<file path="src/rtl/pwm_fade_sequencer.sv">
// Breathing-fade duty sequencer for three RGB PWM channels, stepped on a divided tick.
// Latency: lvl moves on tick clks, duties follow one clk later; cfg_ready stays low while a config is pending.
module pwm_fade_sequencer #(
    parameter int R        = 8,
    parameter int TICK_DIV = 2499999,
    parameter int DEF_STEP = 1,
    parameter int DEF_HOLD = 0
) (
    input  logic         clk,
    input  logic         rst,
    input  logic         en,
    input  logic [1:0]   mode,
    input  logic [1:0]   ch_sel,
    input  logic         cfg_valid,
    input  logic [R-1:0] cfg_step,
    input  logic [7:0]   cfg_hold,
    output logic         cfg_ready,
    output logic [R:0]   duty_r,
    output logic [R:0]   duty_g,
    output logic [R:0]   duty_b,
    output logic [2:0]   state_o,
    output logic         cycle_done
);
    localparam int TW = (TICK_DIV > 0) ? $clog2(TICK_DIV + 1) : 1;
    localparam logic [R:0]   FULL_L = {1'b1, {R{1'b0}}};
    localparam logic [R+1:0] FULL_W = {1'b0, FULL_L};

    typedef enum logic [2:0] {
        IDLE    = 3'd0,
        UP      = 3'd1,
        HOLD_HI = 3'd2,
        DOWN    = 3'd3,
        HOLD_LO = 3'd4
    } state_t;

    state_t          state_q, state_d;
    logic [R:0]      lvl_q, lvl_d;
    logic [TW-1:0]   tick_cnt_q, tick_cnt_d;
    logic [1:0]      chan_q, chan_d;
    logic [1:0]      mode_q, mode_d;
    logic [R-1:0]    step_q, step_d;
    logic [7:0]      hold_q, hold_d;
    logic [7:0]      hold_cnt_q, hold_cnt_d;
    logic            pend_vld_q, pend_vld_d;
    logic [R-1:0]    pend_step_q, pend_step_d;
    logic [7:0]      pend_hold_q, pend_hold_d;
    logic [R:0]      duty_r_q, duty_r_d, duty_g_q, duty_g_d, duty_b_q, duty_b_d;
    logic            cycle_done_q, cycle_done_d;

    logic            tick, go_idle, apply;
    logic [R+1:0]    sum;
    logic [1:0]      sel;
    logic [2:0]      on;

    assign tick    = (tick_cnt_q == TW'(TICK_DIV));
    assign go_idle = !en || (mode == 2'b00);
    // Widened by one bit so the ramp can overshoot full scale before saturating.
    assign sum     = {1'b0, lvl_q} + {2'b00, step_q};

    always_comb begin
        state_d      = state_q;
        lvl_d        = lvl_q;
        tick_cnt_d   = tick_cnt_q;
        chan_d       = chan_q;
        mode_d       = mode_q;
        step_d       = step_q;
        hold_d       = hold_q;
        hold_cnt_d   = hold_cnt_q;
        pend_vld_d   = pend_vld_q;
        pend_step_d  = pend_step_q;
        pend_hold_d  = pend_hold_q;
        cycle_done_d = 1'b0;
        apply        = 1'b0;

        if (state_q != IDLE) begin
            tick_cnt_d = tick ? '0 : tick_cnt_q + TW'(1);
        end

        if (go_idle) begin
            state_d    = IDLE;
            lvl_d      = '0;
            hold_cnt_d = '0;
            tick_cnt_d = '0;
        end else begin
            case (state_q)
                IDLE: begin
                    state_d    = UP;
                    lvl_d      = '0;
                    hold_cnt_d = '0;
                    tick_cnt_d = '0;
                    chan_d     = 2'd0;
                    mode_d     = mode;
                    apply      = 1'b1;
                end
                UP: if (tick) begin
                    if (sum >= FULL_W) begin
                        lvl_d   = FULL_L;
                        state_d = HOLD_HI;
                    end else begin
                        lvl_d = sum[R:0];
                    end
                end
                HOLD_HI: if (tick) begin
                    if (hold_cnt_q == hold_q) begin
                        state_d    = DOWN;
                        hold_cnt_d = '0;
                    end else begin
                        hold_cnt_d = hold_cnt_q + 8'd1;
                    end
                end
                DOWN: if (tick) begin
                    if (lvl_q <= {1'b0, step_q}) begin
                        lvl_d   = '0;
                        state_d = HOLD_LO;
                    end else begin
                        lvl_d = lvl_q - {1'b0, step_q};
                    end
                end
                HOLD_LO: if (tick) begin
                    if (hold_cnt_q == hold_q) begin
                        state_d      = UP;
                        hold_cnt_d   = '0;
                        cycle_done_d = 1'b1;
                        apply        = 1'b1;
                        mode_d       = mode;
                        if (mode_q == 2'b10) begin
                            chan_d = (chan_q == 2'd2) ? 2'd0 : chan_q + 2'd1;
                        end
                    end else begin
                        hold_cnt_d = hold_cnt_q + 8'd1;
                    end
                end
                default: state_d = IDLE;
            endcase
        end

        if (apply && pend_vld_q) begin
            step_d     = pend_step_q;
            hold_d     = pend_hold_q;
            pend_vld_d = 1'b0;
        end
        // Accept only into an empty slot, so a same-clk apply always consumes the older entry.
        if (cfg_valid && !pend_vld_q) begin
            pend_vld_d  = 1'b1;
            pend_step_d = (cfg_step == '0) ? R'(1) : cfg_step;
            pend_hold_d = cfg_hold;
        end
    end

    always_comb begin
        sel = 2'd0;
        on  = 3'b000;
        case (mode_q)
            2'b01: begin
                sel = (ch_sel == 2'd3) ? 2'd0 : ch_sel;
                on  = 3'b001 << sel;
            end
            2'b10:   on = 3'b001 << chan_q;
            2'b11:   on = 3'b111;
            default: on = 3'b000;
        endcase
        duty_r_d = (on[0] && !go_idle) ? lvl_q : '0;
        duty_g_d = (on[1] && !go_idle) ? lvl_q : '0;
        duty_b_d = (on[2] && !go_idle) ? lvl_q : '0;
    end

    always_ff @(posedge clk or negedge rst) begin
        if (!rst) begin
            state_q      <= IDLE;
            lvl_q        <= '0;
            tick_cnt_q   <= '0;
            chan_q       <= 2'd0;
            mode_q       <= 2'b00;
            step_q       <= R'(DEF_STEP);
            hold_q       <= 8'(DEF_HOLD);
            hold_cnt_q   <= '0;
            pend_vld_q   <= 1'b0;
            pend_step_q  <= '0;
            pend_hold_q  <= '0;
            duty_r_q     <= '0;
            duty_g_q     <= '0;
            duty_b_q     <= '0;
            cycle_done_q <= 1'b0;
        end else begin
            state_q      <= state_d;
            lvl_q        <= lvl_d;
            tick_cnt_q   <= tick_cnt_d;
            chan_q       <= chan_d;
            mode_q       <= mode_d;
            step_q       <= step_d;
            hold_q       <= hold_d;
            hold_cnt_q   <= hold_cnt_d;
            pend_vld_q   <= pend_vld_d;
            pend_step_q  <= pend_step_d;
            pend_hold_q  <= pend_hold_d;
            duty_r_q     <= duty_r_d;
            duty_g_q     <= duty_g_d;
            duty_b_q     <= duty_b_d;
            cycle_done_q <= cycle_done_d;
        end
    end

    assign cfg_ready  = !pend_vld_q;
    assign duty_r     = duty_r_q;
    assign duty_g     = duty_g_q;
    assign duty_b     = duty_b_q;
    assign state_o    = state_q;
    assign cycle_done = cycle_done_q;
endmodule

</file>
<file path="config.mk">
export PLATFORM = asap7
export DESIGN_NAME = pwm_fade_sequencer
export DESIGN_NICKNAME = d
export VERILOG_FILES = /design/src/rtl/pwm_fade_sequencer.sv
export SDC_FILE = /design/constraint.sdc
export NUM_CORES = 1
export LEC_CHECK = 0
export ABC_AREA = 0
export BUFFER_PORTS_ARGS = -buffer_cell BUFx2_ASAP7_75t_R
export CAP_MARGIN = 10
export CELL_PAD_IN_SITES_DETAIL_PLACEMENT = 1
export CELL_PAD_IN_SITES_GLOBAL_PLACEMENT = 1
export CORE_ASPECT_RATIO = 1.5
export CORE_MARGIN = 1
export CORE_UTILIZATION = 44
export CORNER = TC
export CTS_CLUSTER_DIAMETER = 5
export CTS_CLUSTER_SIZE = 30
export DETAILED_ROUTE_END_ITERATION = 7
export PLACE_DENSITY = 0.87
export SETUP_SLACK_MARGIN = 5.0
export SYNTH_ARGS = -nofsm -noshare
export SYNTH_HDL_FRONTEND = slang
export SYNTH_SLANG_ARGS = --single-unit
</file>
<file path="constraint.sdc">
# times in ps, capacitances in fF
create_clock -name clk -period 370 [get_ports clk]
set_input_delay 18.5 -clock clk [delete_from_list [all_inputs] [get_ports clk]]
set_output_delay 18.5 -clock clk [all_outputs]
set_load 1 [all_outputs]
</file>
* After elaboration in Yosys (flattened, before gate mapping) *
Index checks and enable logic that the tools add are counted.

cells by class
  $add $sub $neg = 5
  magnitude comparators = 2
  equality and inequality tests = 23
  shift-type cells = 2
  multiplexer cells = 46
  bitwise logic cells = 1
  reduce and logical (&&, ||, !) cells = 24

operators by type and width
  kind                     count
  $mux W22                 4
  $mux W9                  8
  $mux W8                  4
  $mux W3                  9
  $pmux W9 S3              1
  $ne A3 B3 Y1 const B     8
  $add A22 B1 Y22 const B  1
  $eq A22 B22 Y1 const B   1
  $pmux W8 S2              1
  $pmux W3 S5              1
  $mux W2                  7
  $add A9 B8 Y10           1
  $ge A10 B9 Y1 const B    1
  $le A9 B8 Y1             1
  $pmux W3 S3              1
  $reduce_bool A3 Y1       3
  $sub A9 B8 Y9            1
  $add A8 B1 Y8 const B    1
  $eq A2 B2 Y1 const B     4
  $eq A8 B8 Y1             1
  $logic_not A8 Y1         1
  $pmux W2 S2              2
  $reduce_and A8 Y1        1
  $mux W1                  7
  22 further kinds         33

storage, ports and cells
  flip-flop bits (word level) = 107
  output and inout port bits = 32
  logic and storage cells = 118

* Logic depth before layout (Yosys ltp) *
Gate-level depths: netlist of the first run.

  depth in word-level cells = 8
  mapped depth = 10
  mapped depth without buffers = 9

* Least setup slack after synthesis of the first run *
OpenSTA, ideal clock, no wires.

  kind = register -> register
  from = reg tick_cnt_q[0]
  to = reg tick_cnt_q[21]
  library setup time = 18.8 ps
  data arrival time = 379.5 ps
  required time = 351.2 ps
  path slack = -28.2 ps
  cell stages (with the launch flop) = 8
  path buffers = 0
  cell sequence = DFFASRHQNx1 OR5x1 OR5x1 OR5x1 OR3x1 OR3x1 XNOR2x1 AND2x2

on the way
  longest elaborated chain between the ends = 5
  elaborated cells on any way between the ends = 6
  those cells by class = 1 x add/sub; 1 x eq/ne; 4 x mux

ends and longest elaborated chain
  item                                                      RTL line  RTL
  start: declaration                                        38        logic [TW-1:0] tick_cnt_q, tick_cnt_d;
  start signal: assignment                                  187       tick_cnt_q <= tick_cnt_d;
  $add A22 B1 Y22 / $eq A22 B22 Y1 (equally long branches)  76, 55
  $mux W22 *                                                76        tick_cnt_d = tick ? '0 : tick_cnt_q + TW'(1);
  $mux W22 *                                                75        if (state_q != IDLE) begin
  $mux W22 *                                                85        case (state_q)
  $mux W22 *                                                79        if (go_idle) begin
  named net tick_cnt_d[21]                                  38

The timed path passes the listed nets; every way through them passes the cells marked *. The select of a mux whose other input is x is not followed.
A chain may end at the register's enable or synchronous reset.

* Worst setup path after layout of the first run *
  from = reg step_q[0]
  to = reg lvl_q[1]

on the way
  longest elaborated chain between the ends = 6
  elaborated cells on any way between the ends = 10
  those cells by class = 2 x add/sub; 2 x order compare; 6 x mux

ends and longest elaborated chain
  item                      RTL line  RTL
  start: declaration        41        logic [R-1:0] step_q, step_d;
  start signal: assignment  174       step_q <= R'(DEF_STEP);
  start signal: assignment  190       step_q <= step_d;
  $add A9 B8 Y10            58        assign sum = {1'b0, lvl_q} + {2'b00, step_q};
  $ge A10 B9 Y1             96        if (sum >= FULL_W) begin
  $mux W9                   96
  $mux W9                   95        UP: if (tick) begin
  $pmux W9 S3 *             85
  $mux W9 *                 79
  end signal: assignment    186       lvl_q <= lvl_d;
  end: declaration          37        logic [R:0] lvl_q, lvl_d;

Every way passes the cells marked *; elsewhere a longest branch is shown, timed or not. The select of a mux whose other input is x is not followed.

==> flow_summary_export.csv, run 1 <==
group,metric,value,unit
status,outcome,"completed",
pwr,leakagePower,0.0782,uW
logic_synthesis,ys_seq_elements,107,
worst_setup_path,crit_slowest_cell,"DFFASRHQNx1",
cts,clk_latency,72,ps
logic_synthesis,synth.distinct_cells,37,
sta,period_needed,362,ps
layout,final_nets,886,
sta,slew-limit-headroom,0.442,
worst_setup_path,arrival,416,ps
detailed_routing,vias,6393,
detailed_routing,first_pass_iters,4,
detailed_routing,routed_wl,1.93,mm
job,drv_cap,0,
cts,cts_max_level,3,
cts,cts_tree,"built",
global_route,grt_overflow,0,
worst_setup_path,worstPathRequired,425,ps
floorplanning,die_h,19.4,um
global_route,grt_max_degree,68,
layout,final_common_cell,"BUFx2",
sta,hold_slack,6.05,ps
logic_synthesis,yosysTopAreaCell,"DFFASRHQNx1",
layout,final_layout_size_suffix_gt1_frac,0.356,
floorplanning,die_w,13.6,um
floorplanning,initial_core_util,0.444,
layout,area_growth,24.2,%
sta,rsz0062_at_grt,"no",
worst_setup_path,path_class,"register to register",
floorplanning,core_area,200,um2
sta,finalCritPeriodShare,0.978,
logic_synthesis,ys_warn_count,1,
layout,fillers,1430,
place,gp_congestion,0.541,
sta,finalMaxSlewViolations,0,
detailed_routing,routedWlPerCell,1.94,um
logic_synthesis,avgSynthCellArea,0.145,um2
cts,cts_max_path_buffers,2,
logic_synthesis,synthTopCellsByArea,"DFFASRHQNx1 (46%), NAND2x1 (5.1%), NOR2x1 (4.9%)",
worst_setup_path,path_max_fanout,5,
layout,layout.cells.non_filler,994,
detailed_routing,ant_nets,0,
floorplanning,rows,64,
pwr,peakVddDrop,3.56,mV
detailed_routing,vias_per_cell,6.43,
place,place_inst,901,
global_route,grt_usage,0.0906,
sta,finalHoldViolCount,0,
cts,clock-sinks,107,
min_path,hold_class,"input port to register",
layout,fin_util,0.552,
cts,clkTransAtPathRegs,37,ps
place,numPortBuffers,55,
worst_setup_path,endpoint_kind,"register",
cts,clock-root-buffer,"BUFx4",
sta,clock_skew,7.55,ps
logic_synthesis,synth_top_area_frac,0.457,
sta,worst_pin_slew,179,ps
cts,cts_buffers,9,
detailed_routing,drt_iter0_markers,124,
sta,finalSetupViolations,0,
floorplanning,ios,56,
worst_setup_path,path_cells,"NOR2x1 -> FAx1 -> MAJx2 -> OAI21x1 -> AO22x1 -> AO21x2 -> AND2x2 -> AO221x1 -> OA21x2",
pwr,power_density,13600,nW/um2
worst_setup_path,worst_path_largest_cell_delay,80,ps
worst_setup_path,startpoint_type,"register",
sta,max_freq,2.76,GHz
layout,antenna_cells,0,
layout,final_cell_mix,"BUFx2 (114), DFFASRHQNx1 (107), TIEHIx1 (107), INVx1 (68), NAND2x1 (52)",
logic_synthesis,syn_inst,610,
logic_synthesis,yosysSeqAreaShare,0.457,
floorplanning,die_area,264,um2
detailed_routing,drc,0,
worst_setup_path,path_buf_inv,0,
global_route,grt_pass1_wl,3.06,mm
place,dp_hpwl,1.37,mm
global_route,grt_pass1_vias,6294,
logic_synthesis,synth_area,88.7,um2
worst_setup_path,critPathTopFamily,"compound AO/OA/AOI/OAI gates",
pwr,finalPower,1500,uW
==> area by class of cell <==
class	count	area [um2]	share of cell area
Multi-Input combinational cell	403	43.0	0.390
Sequential cell	107	40.6	0.368
Timing Repair Buffer	164	12.8	0.116
Tie cell	107	4.68	0.0425
Tap cell	128	3.73	0.0339
Inverter	69	3.03	0.0275
Clock inverter	7	1.43	0.0130
Clock buffer	9	0.919	0.00834
==> path summary, 6_finish.rpt <==
kind	from	end	slack (ps)	cells after the start
max	step_q[0]	lvl_q[1]	8	9
min	cfg_step[1]	pend_step_q[0]	6	5
max reg2reg	step_q[0]	lvl_q[1]	8	9
min reg2reg	pend_step_q[0]	pend_step_q[0]	56	1
max in group asynchronous	rst	step_q[0]	253	5
min in group asynchronous	rst	hold_q[7]	10	5
==> metal layers <==
metal  global-route usage  vias to the layer above  routed length [um]
M1                      -                     2431                   -
M2                  0.171                     3619                 597
M3                  0.219                      305                1160
M4                 0.0181                       38                 124
M5                 0.0250                        0                  47
M6                      0                        0                   0
M7                      0                        -                   0
==> Yosys cell counts <==
cell type and instances:
AOI22x1 3, OR4x1 8, AO31x2 1, AND5x1 2
OAI22x1 7, AO21x1 36, INVx1 69, AOI211x1 1
NAND3x1 4, OA21x2 20, AO22x1 6, AO211x2 3
NOR2x1 50, BUFx2 31, AOI221x1 1, AO221x1 4
AND2x2 33, OA211x2 6, NAND2x1 52, XNOR2x2 20
OR3x1 13, OAI21x1 17, AO32x1 6, AND3x1 32
FAx1 1, AOI21x1 15, AND4x1 11, NOR3x1 1
XNOR2x1 1, OA222x2 1, OR5x1 7, DFFASRHQNx1 107
OR2x2 15, XOR2x2 16, TIEHIx1 1, OA33x2 1
MAJx2 8
==> state kept, by name (all words and copies together) (netlist names) <==
name / flops
tick_cnt_q: 22
duty_b: 9
duty_g: 9
duty_r: 9
lvl_q: 9
hold_cnt_q: 8
hold_q: 8
pend_hold_q: 8
pend_step_q: 8
step_q: 8
state_o: 3
chan_q: 2
mode_q: 2
cycle_done: 1
pend_vld_q: 1
==> report_power, final <==
part	internal, uW	leakage [uW]	total, uW	switching [uW]
logic	431	0.0595	842	411
registers	371	0.0166	465	94.0
clock network	59.0	0.00215	192	133
==> cell families (layout without fill, tap and decap cells) <==
kind of cell / Yosys count / count (layout) / synth area share
adder cells (fa/ha/maj): 9 / 9 / 0.0141
flip-flops: 107 / 107 / 0.457
other: 1 / 107 / 0.000493
AO/OA/AOI/OAI: 128 / 128 / 0.167
buffers and inverters: 100 / 249 / 0.0595
XOR/XNOR: 37 / 37 / 0.0671
AND/OR/NAND/NOR: 228 / 229 / 0.235
==> timing repair <==
item                                    4_1_cts  5_1_grt
hold buffers                                 59        1
endpoints found under the setup margin       11       10
setup buffers                                 5       11
hold endpoints to repair                     62        1
pin swaps                                     2        3
cloned                                        1        0
gates resized for setup                       3        0
==> through the flow <==
stage / setup WS, ps / instance area (um2) / setup TNS [ps]
after floorplan: -23.8 / 93.4 / -27.1
after global placement: 9.53 / 102 / 0
after detailed placement: -2.17 / 102 / -3.89
after CTS: 6.48 / 109 / 0
after global routing: 2.62 / 110 / 0
final: 8.23 / 110 / 0
==> worst min-delay path, delay by kind of cell <==
kind | cells | cell delay, ps
AO/OA/AOI/OAI | 1 | 9
buffers and inverters | 2 | 31
AND/OR/NAND/NOR | 2 | 42
No activity file was read; power rests on OpenSTA's default activity.
==> run 2, diff against run 1 <==
--- a/config.mk
+++ b/config.mk
@@ -12,12 +12,12 @@
 export CELL_PAD_IN_SITES_GLOBAL_PLACEMENT = 1
 export CORE_ASPECT_RATIO = 1.5
 export CORE_MARGIN = 1
-export CORE_UTILIZATION = 44
+export CORE_UTILIZATION = 49
 export CORNER = TC
 export CTS_CLUSTER_DIAMETER = 5
 export CTS_CLUSTER_SIZE = 30
 export DETAILED_ROUTE_END_ITERATION = 7
-export PLACE_DENSITY = 0.87
+export PLACE_DENSITY = 0.91
 export SETUP_SLACK_MARGIN = 5.0
 export SYNTH_ARGS = -nofsm -noshare
 export SYNTH_HDL_FRONTEND = slang
==> constraint.sdc (replaced) <==
# times in ps, capacitances in fF
create_clock -name clk -period 355 [get_ports clk]
set_input_delay 17.75 -clock clk [delete_from_list [all_inputs] [get_ports clk]]
set_output_delay 17.75 -clock clk [all_outputs]
set_load 1 [all_outputs]
==> run 2 against run 1 <==
  * The flow now finishes with violations (negative setup slack)
  * Count of clock-buffer cells in the layout rose by 1
  * Global-route usage rose by 2.2 points
  * Routed wire length rose by 14%
  * Non-clock buffer count rose by 11
  * Combinational power rose by 10%
  * Worst hold slack got worse by 4.8 ps
  * Setup slack got worse by 16 ps
  * Register-to-register slack got worse by 16 ps
  * Cell count rose by 0.30%
  * Via count rose by 5.1%
==> flow_summary_export.csv, run 2 (synthesis results as in run 1) <==
group,metric,value,unit
layout,fillers,1331,
detailed_routing,wl_m2,620,um
sta,worst_slack,-8.19,ps
cts,cts_tree,"built",
layout,final_nets,897,
worst_setup_path,crit_end,"state_o[0]",
floorplanning,ios,56,
worst_setup_path,arrival,415,ps
cts,clk_latency,70,ps
layout,fin_util,0.626,
detailed_routing,routed_wl,2.19,mm
worst_setup_path,path_class,"register to register",
sta,worst_pin_slew,151,ps
worst_setup_path,worstReg2RegStart,"lvl_q[1]",
detailed_routing,drc,0,
worst_setup_path,endpoint_kind,"register",
pwr,leakagePower,0.0812,uW
cts,cts_max_path_buffers,2,
floorplanning,core_area,177,um2
global_route,grt_usage,0.112,
status,outcome,"complete, but fails checks",
global_route,grt_overflow,0,
detailed_routing,dr_wl_m3,1.29,mm
detailed_routing,first_pass_iters,4,
sta,finalSetupViolations,8,
status,failed_checks,"negative setup slack",
pwr,peakVddDrop,6.53,mV
detailed_routing,ant_nets,0,
place,dp_hpwl,1.49,mm
cts,cts_max_level,3,
detailed_routing,routedWlPerCell,2.20,um
global_route,grt_pass1_wl,3.42,mm
cts,clkTransAtPathRegs,33,ps
sta,finalMaxSlewViolations,0,
pwr,power_density,14500,nW/um2
layout,final_common_cell,"BUFx2",
place,gp_congestion,0.593,
floorplanning,die_h,18.5,um
layout,final_layout_size_suffix_gt1_frac,0.368,
worst_setup_path,worstSetupStartpoint,"lvl_q[1]",
layout,largest_reg_flops,22,
floorplanning,die_area,240,um2
floorplanning,die_w,13.0,um
detailed_routing,wl_m4,176,um
worst_setup_path,crit_slowest_cell,"DFFASRHQNx1",
layout,final_cell_mix,"BUFx2 (110), DFFASRHQNx1 (107), TIEHIx1 (107), INVx1 (67), BUFx3 (59)",
cts,clock-sinks,107,
worst_setup_path,worst_path_largest_cell_delay,76,ps
layout,multi_input_area,43.1,um2
min_path,hold_class,"input port to register",
cts,clock-root-buffer,"BUFx4",
worst_setup_path,crit_top_cell,"BUFx3",
cts,cts_buffers,9,
worst_setup_path,regToRegSetupSlack,-8,ps
sta,slew-limit-headroom,0.529,
sta,period_needed,363,ps
floorplanning,rows,60,
layout,largest-register,"tick_cnt_q",
place,numPortBuffers,55,
global_route,grt_pass1_vias,6768,
sta,clock_skew,6.40,ps
detailed_routing,drt_iter0_markers,122,
sta,finalCritPeriodShare,1.02,
worst_setup_path,worstPathRequired,406,ps
sta,finalHoldViolCount,0,
sta,max_freq,2.75,GHz
detailed_routing,vias,6718,
detailed_routing,dr.max_layer_used,"M5",
job,drv_cap,0,
detailed_routing,vias_per_cell,6.74,
worst_setup_path,reg2regPathDepth,9,
layout,area_growth,24.7,%
place,dp_slack,-14.7,ps
worst_setup_path,reg2reg_to,"state_o[0]",
worst_setup_path,startpoint_type,"register",
worst_setup_path,path_max_fanout,6,
global_route,grt_max_degree,49,
layout,antenna_cells,0,
layout,ff_latch_area,40.6,um2
worst_setup_path,path_cells,"BUFx3 -> BUFx3 -> OA222x2 -> OR5x1 -> AO21x2 -> AND3x2 -> NAND2x2 -> AND4x1 -> AO21x1",
sta,rsz0062_at_grt,"yes",
floorplanning,initial_core_util,0.502,
==> run 2: how the worst min path moves through the flow <==
stage                  to       from  depth (start not counted)
3_5_place_dp    duty_r[0]        rst                          1
5_1_grt        pend_vld_q  cfg_valid                          4
3_3_place_gp    duty_r[0]        rst                          1
6_report       pend_vld_q  cfg_valid                          4
2_1_floorplan   step_q[0]        rst                          0
4_1_cts        pend_vld_q  cfg_valid                          4
==> run 2: critical path: cells and delay by family, from the launching register on <==
kind,cells,cell delay (ps)
compound gates,3,81
buf+inv,2,49
flops,1,76
simple gates,4,138
==> run 2: layer usage <==
layer  GRT usage  vias to the layer above
M7             0                        -
M3         0.268                      416
M5        0.0427                        0
M1             -                     2455
M4        0.0219                       87
M2         0.207                     3760
M6             0                        0
==> run 2: repair_timing <==
action	CTS	global route
gates cloned	1	1
hold buffers	56	0
hold endpoints to repair	46	0
resized for setup	5	4
endpoints found under the setup margin	20	19
pin swaps	13	18
setup buffers	10	4
==> run 2: stage by stage <==
step | cell area (um2) | std cells | TNS [ps] | hold WS, ps | power [uW]
after floorplan | 93.5 | 716 | -71.7 | -8.92 | 1180
after detailed placement | 103 | 909 | -76.8 | 28.6 | 1320
after global placement | 103 | 909 | -15.5 | 29.1 | 1300
after CTS | 110 | 992 | -15.0 | 0.250 | 1570
after global routing | 111 | 997 | -97.1 | 0.274 | 1660
final | 111 | 997 | -44.6 | 1.30 | 1610
==> run 2: area by class of cell <==
| type | count | share of cell area |
|---|---|---|
| multi-input cells | 403 | 0.390 |
| flip-flops and latches | 107 | 0.367 |
| repair buffers | 175 | 0.127 |
| tie cells | 107 | 0.0423 |
| well taps | 120 | 0.0316 |
| inverters | 69 | 0.0275 |
| clock buffers | 10 | 0.00988 |
| clock inverters | 6 | 0.00540 |
==> run 2: power breakdown <==
group          switching, uW  internal (uW)
clock network            128           65.6
registers                101            387
logic                    456            470
==> run 3, diff against run 2 <==
--- a/config.mk
+++ b/config.mk
@@ -8,7 +8,7 @@
 export ABC_AREA = 0
 export BUFFER_PORTS_ARGS = -buffer_cell BUFx2_ASAP7_75t_R
 export CAP_MARGIN = 10
-export CELL_PAD_IN_SITES_DETAIL_PLACEMENT = 1
+export CELL_PAD_IN_SITES_DETAIL_PLACEMENT = 0
 export CELL_PAD_IN_SITES_GLOBAL_PLACEMENT = 1
 export CORE_ASPECT_RATIO = 1.5
 export CORE_MARGIN = 1
@@ -19,6 +19,7 @@
 export DETAILED_ROUTE_END_ITERATION = 7
 export PLACE_DENSITY = 0.91
 export SETUP_SLACK_MARGIN = 5.0
+export SKIP_CTS_REPAIR_TIMING = 1
 export SYNTH_ARGS = -nofsm -noshare
 export SYNTH_HDL_FRONTEND = slang
 export SYNTH_SLANG_ARGS = --single-unit
==> constraint.sdc (replaced) <==
# times in ps, capacitances in fF
create_clock -name clk -period 350 [get_ports clk]
set_input_delay 17.5 -clock clk [delete_from_list [all_inputs] [get_ports clk]]
set_output_delay 17.5 -clock clk [all_outputs]
set_load 1 [all_outputs]
==> run 3 against run 2 <==
  * The flow still finishes with violations (negative setup slack)
  * Global-route usage shrank 2.7 points
  * Utilization about the same
  * Via count down 6.1%
  * Critical path depth unchanged
  * Critical endpoint is now lvl_q[6]
  * Largest cell class unchanged
==> flow_summary_export.csv, run 3 (synthesis results as in run 1) <==
group,metric,value,unit
layout,stdcell_area,111,um2
worst_setup_path,worstPathRequired,399,ps
min_path,hold_end,"pend_step_q[0]",
detailed_routing,ant_nets,0,
worst_setup_path,startpoint_type,"register",
pwr,p_comb_frac,0.573,
floorplanning,die_w,13.0,um
worst_setup_path,regToRegSetupSlack,-8,ps
cts,cts_max_path_buffers,2,
floorplanning,die_h,18.5,um
sta,finalSetupViolations,6,
floorplanning,die_area,240,um2
pwr,p_clk_frac,0.123,
detailed_routing,vias_per_cell,6.36,
worst_setup_path,critPathTopFamily,"adder cells",
layout,final_layout_size_suffix_gt1_frac,0.361,
worst_setup_path,path_buf_inv,1,
global_route,grt_max_degree,42,
layout,antenna_cells,0,
floorplanning,ios,56,
pwr,power_density,14400,nW/um2
sta,period_needed,358,ps
detailed_routing,dr_wl_m3,1.07,mm
global_route,grt_usage,0.0857,
worst_setup_path,path_class,"register to register",
cts,clock-root-buffer,"BUFx4",
worst_setup_path,reg2regPathDepth,9,
worst_setup_path,path_max_fanout,5,
worst_setup_path,crit_top_cell,"MAJx2",
pwr,leakagePower,0.0793,uW
worst_setup_path,worstSetupStartpoint,"lvl_q[1]",
detailed_routing,vias,6311,
sta,max_freq,2.79,GHz
layout,final_common_cell,"BUFx2",
detailed_routing,wl_m2,529,um
detailed_routing,first_pass_iters,3,
layout,final_nets,892,
place,dp_hpwl,1.31,mm
detailed_routing,drt_iter0_markers,136,
cts,clkTransAtPathRegs,36,ps
sta,worst_slack,-8.04,ps
layout,area_growth,24.7,%
detailed_routing,drc,0,
place,gp_congestion,0.577,
detailed_routing,wl_m4,120,um
layout,largest_reg_flops,22,
cts,cts_buffers,9,
pwr,pwr-share-seq,0.305,
global_route,grt_pass1_wl,2.70,mm
min_path,hold_depth,5,
place,dp_slack,-11.2,ps
sta,slew-limit-headroom,0.401,
worst_setup_path,reg2reg_to,"lvl_q[6]",
pwr,peakVddDrop,5.93,mV
pwr,finalPower,1590,uW
floorplanning,core_area,177,um2
layout,largest-register,"tick_cnt_q",
sta,finalMaxSlewViolations,0,
sta,finalHoldViolCount,0,
global_route,grt_overflow,0,
cts,clock-sinks,107,
pwr,switching_share,0.419,
layout,final_cell_mix,"BUFx2 (113), DFFASRHQNx1 (107), TIEHIx1 (107), INVx1 (67), BUFx3 (52)",
worst_setup_path,worstReg2RegStart,"lvl_q[1]",
sta,rsz0062_at_grt,"yes",
sta,finalCritPeriodShare,1.02,
sta,hold_slack,1.77,ps
cts,cts_tree,"built",
sta,clock_skew,6.69,ps
worst_setup_path,worst_path_largest_cell_delay,83,ps
status,failed_checks,"negative setup slack",
floorplanning,initial_core_util,0.502,
sta,tns,-14.8,ps
pwr,power.net_switching,667,uW
detailed_routing,routedWlPerCell,1.78,um
sta,worst_pin_slew,192,ps
floorplanning,rows,60,
detailed_routing,routed_wl,1.76,mm
worst_setup_path,path_cells,"INVx2 -> FAx1 -> MAJx2 -> OAI21x1 -> MAJx2 -> MAJx2 -> XNOR2x2 -> OA33x2 -> OAI22x1",
cts,clk_latency,70,ps
worst_setup_path,arrival,407,ps
worst_setup_path,crit_slowest_cell,"DFFASRHQNx1",
job,drv_cap,0,
pwr,p_int,924,uW
min_path,hold_class,"input port to register",
global_route,grt_pass1_vias,5887,
place,numPortBuffers,55,
worst_setup_path,endpoint_kind,"register",
status,outcome,"complete, but fails checks",
min_path,hp-start,"cfg_step[0]",
place,placed_area,103,um2
cts,cts_max_level,3,
## run 3: cell types whose count changed in the layout (fill, tap and decap cells not counted), moves of 2 or more
cell          change
BUFx2             +3
INVx3             +2
BUFx6f            -2
CKINVDCx6p67      +2
INVx4             -2
INVx6             -2
BUFx3             -7
## run 3: metal layers
| layer | global-route usage | vias up | part of all wire |
|---|---|---|---|
| M1 | - | 2445 | - |
| M2 | 0.158 | 3525 | 0.30 |
| M3 | 0.210 | 300 | 0.60 |
| M4 | 0.0185 | 41 | 0.068 |
| M5 | 0.0243 | 0 | 0.028 |
| M6 | 0 | 0 | 0 |
| M7 | 0 | - | 0 |
## run 3: worst max-delay path by stage
stage                endpoint  cells after the start
2_1_floorplan  tick_cnt_q[21]                      7
3_3_place_gp   tick_cnt_q[21]                      7
3_5_place_dp   tick_cnt_q[19]                      7
4_1_cts        tick_cnt_q[19]                      7
5_1_grt              lvl_q[6]                      9
6_report             lvl_q[6]                      9
## run 3: metrics by stage
stage	utilization	cells
2_1_floorplan	-	716
3_3_place_gp	0.583	907
3_5_place_dp	0.583	907
4_1_cts	0.596	923
5_1_grt	0.626	992
6_report	0.626	992
## run 3: layout make-up
class / count / area [um2]
clock buffer: 9 / 0.919
clock inverter: 7 / 1.36
fill: 902 / 66.1
inverter: 69 / 3.05
multi-input combinational: 403 / 43.1
sequential: 107 / 40.6
tap: 120 / 3.50
tie: 107 / 4.68
timing repair buffer: 170 / 13.5
## run 3: worst reg2reg max path, stage by stage (launching register included)
cell and delay (ps):
DFFASRHQNx1 83, INVx2 24, FAx1 25, MAJx2 34, OAI21x1 25, MAJx2 32
MAJx2 26, XNOR2x2 35, OA33x2 40, OAI22x1 15
## run 3: power groups by stage
stage | Sequential [uW] | Combinational [uW] | Clock (uW)
final | 485 | 911 | 196
after CTS | 486 | 844 | 196
after floorplan | 461 | 735 | 0
after global routing | 491 | 947 | 206
after detailed placement | 496 | 841 | 0
after global placement | 494 | 825 | 0
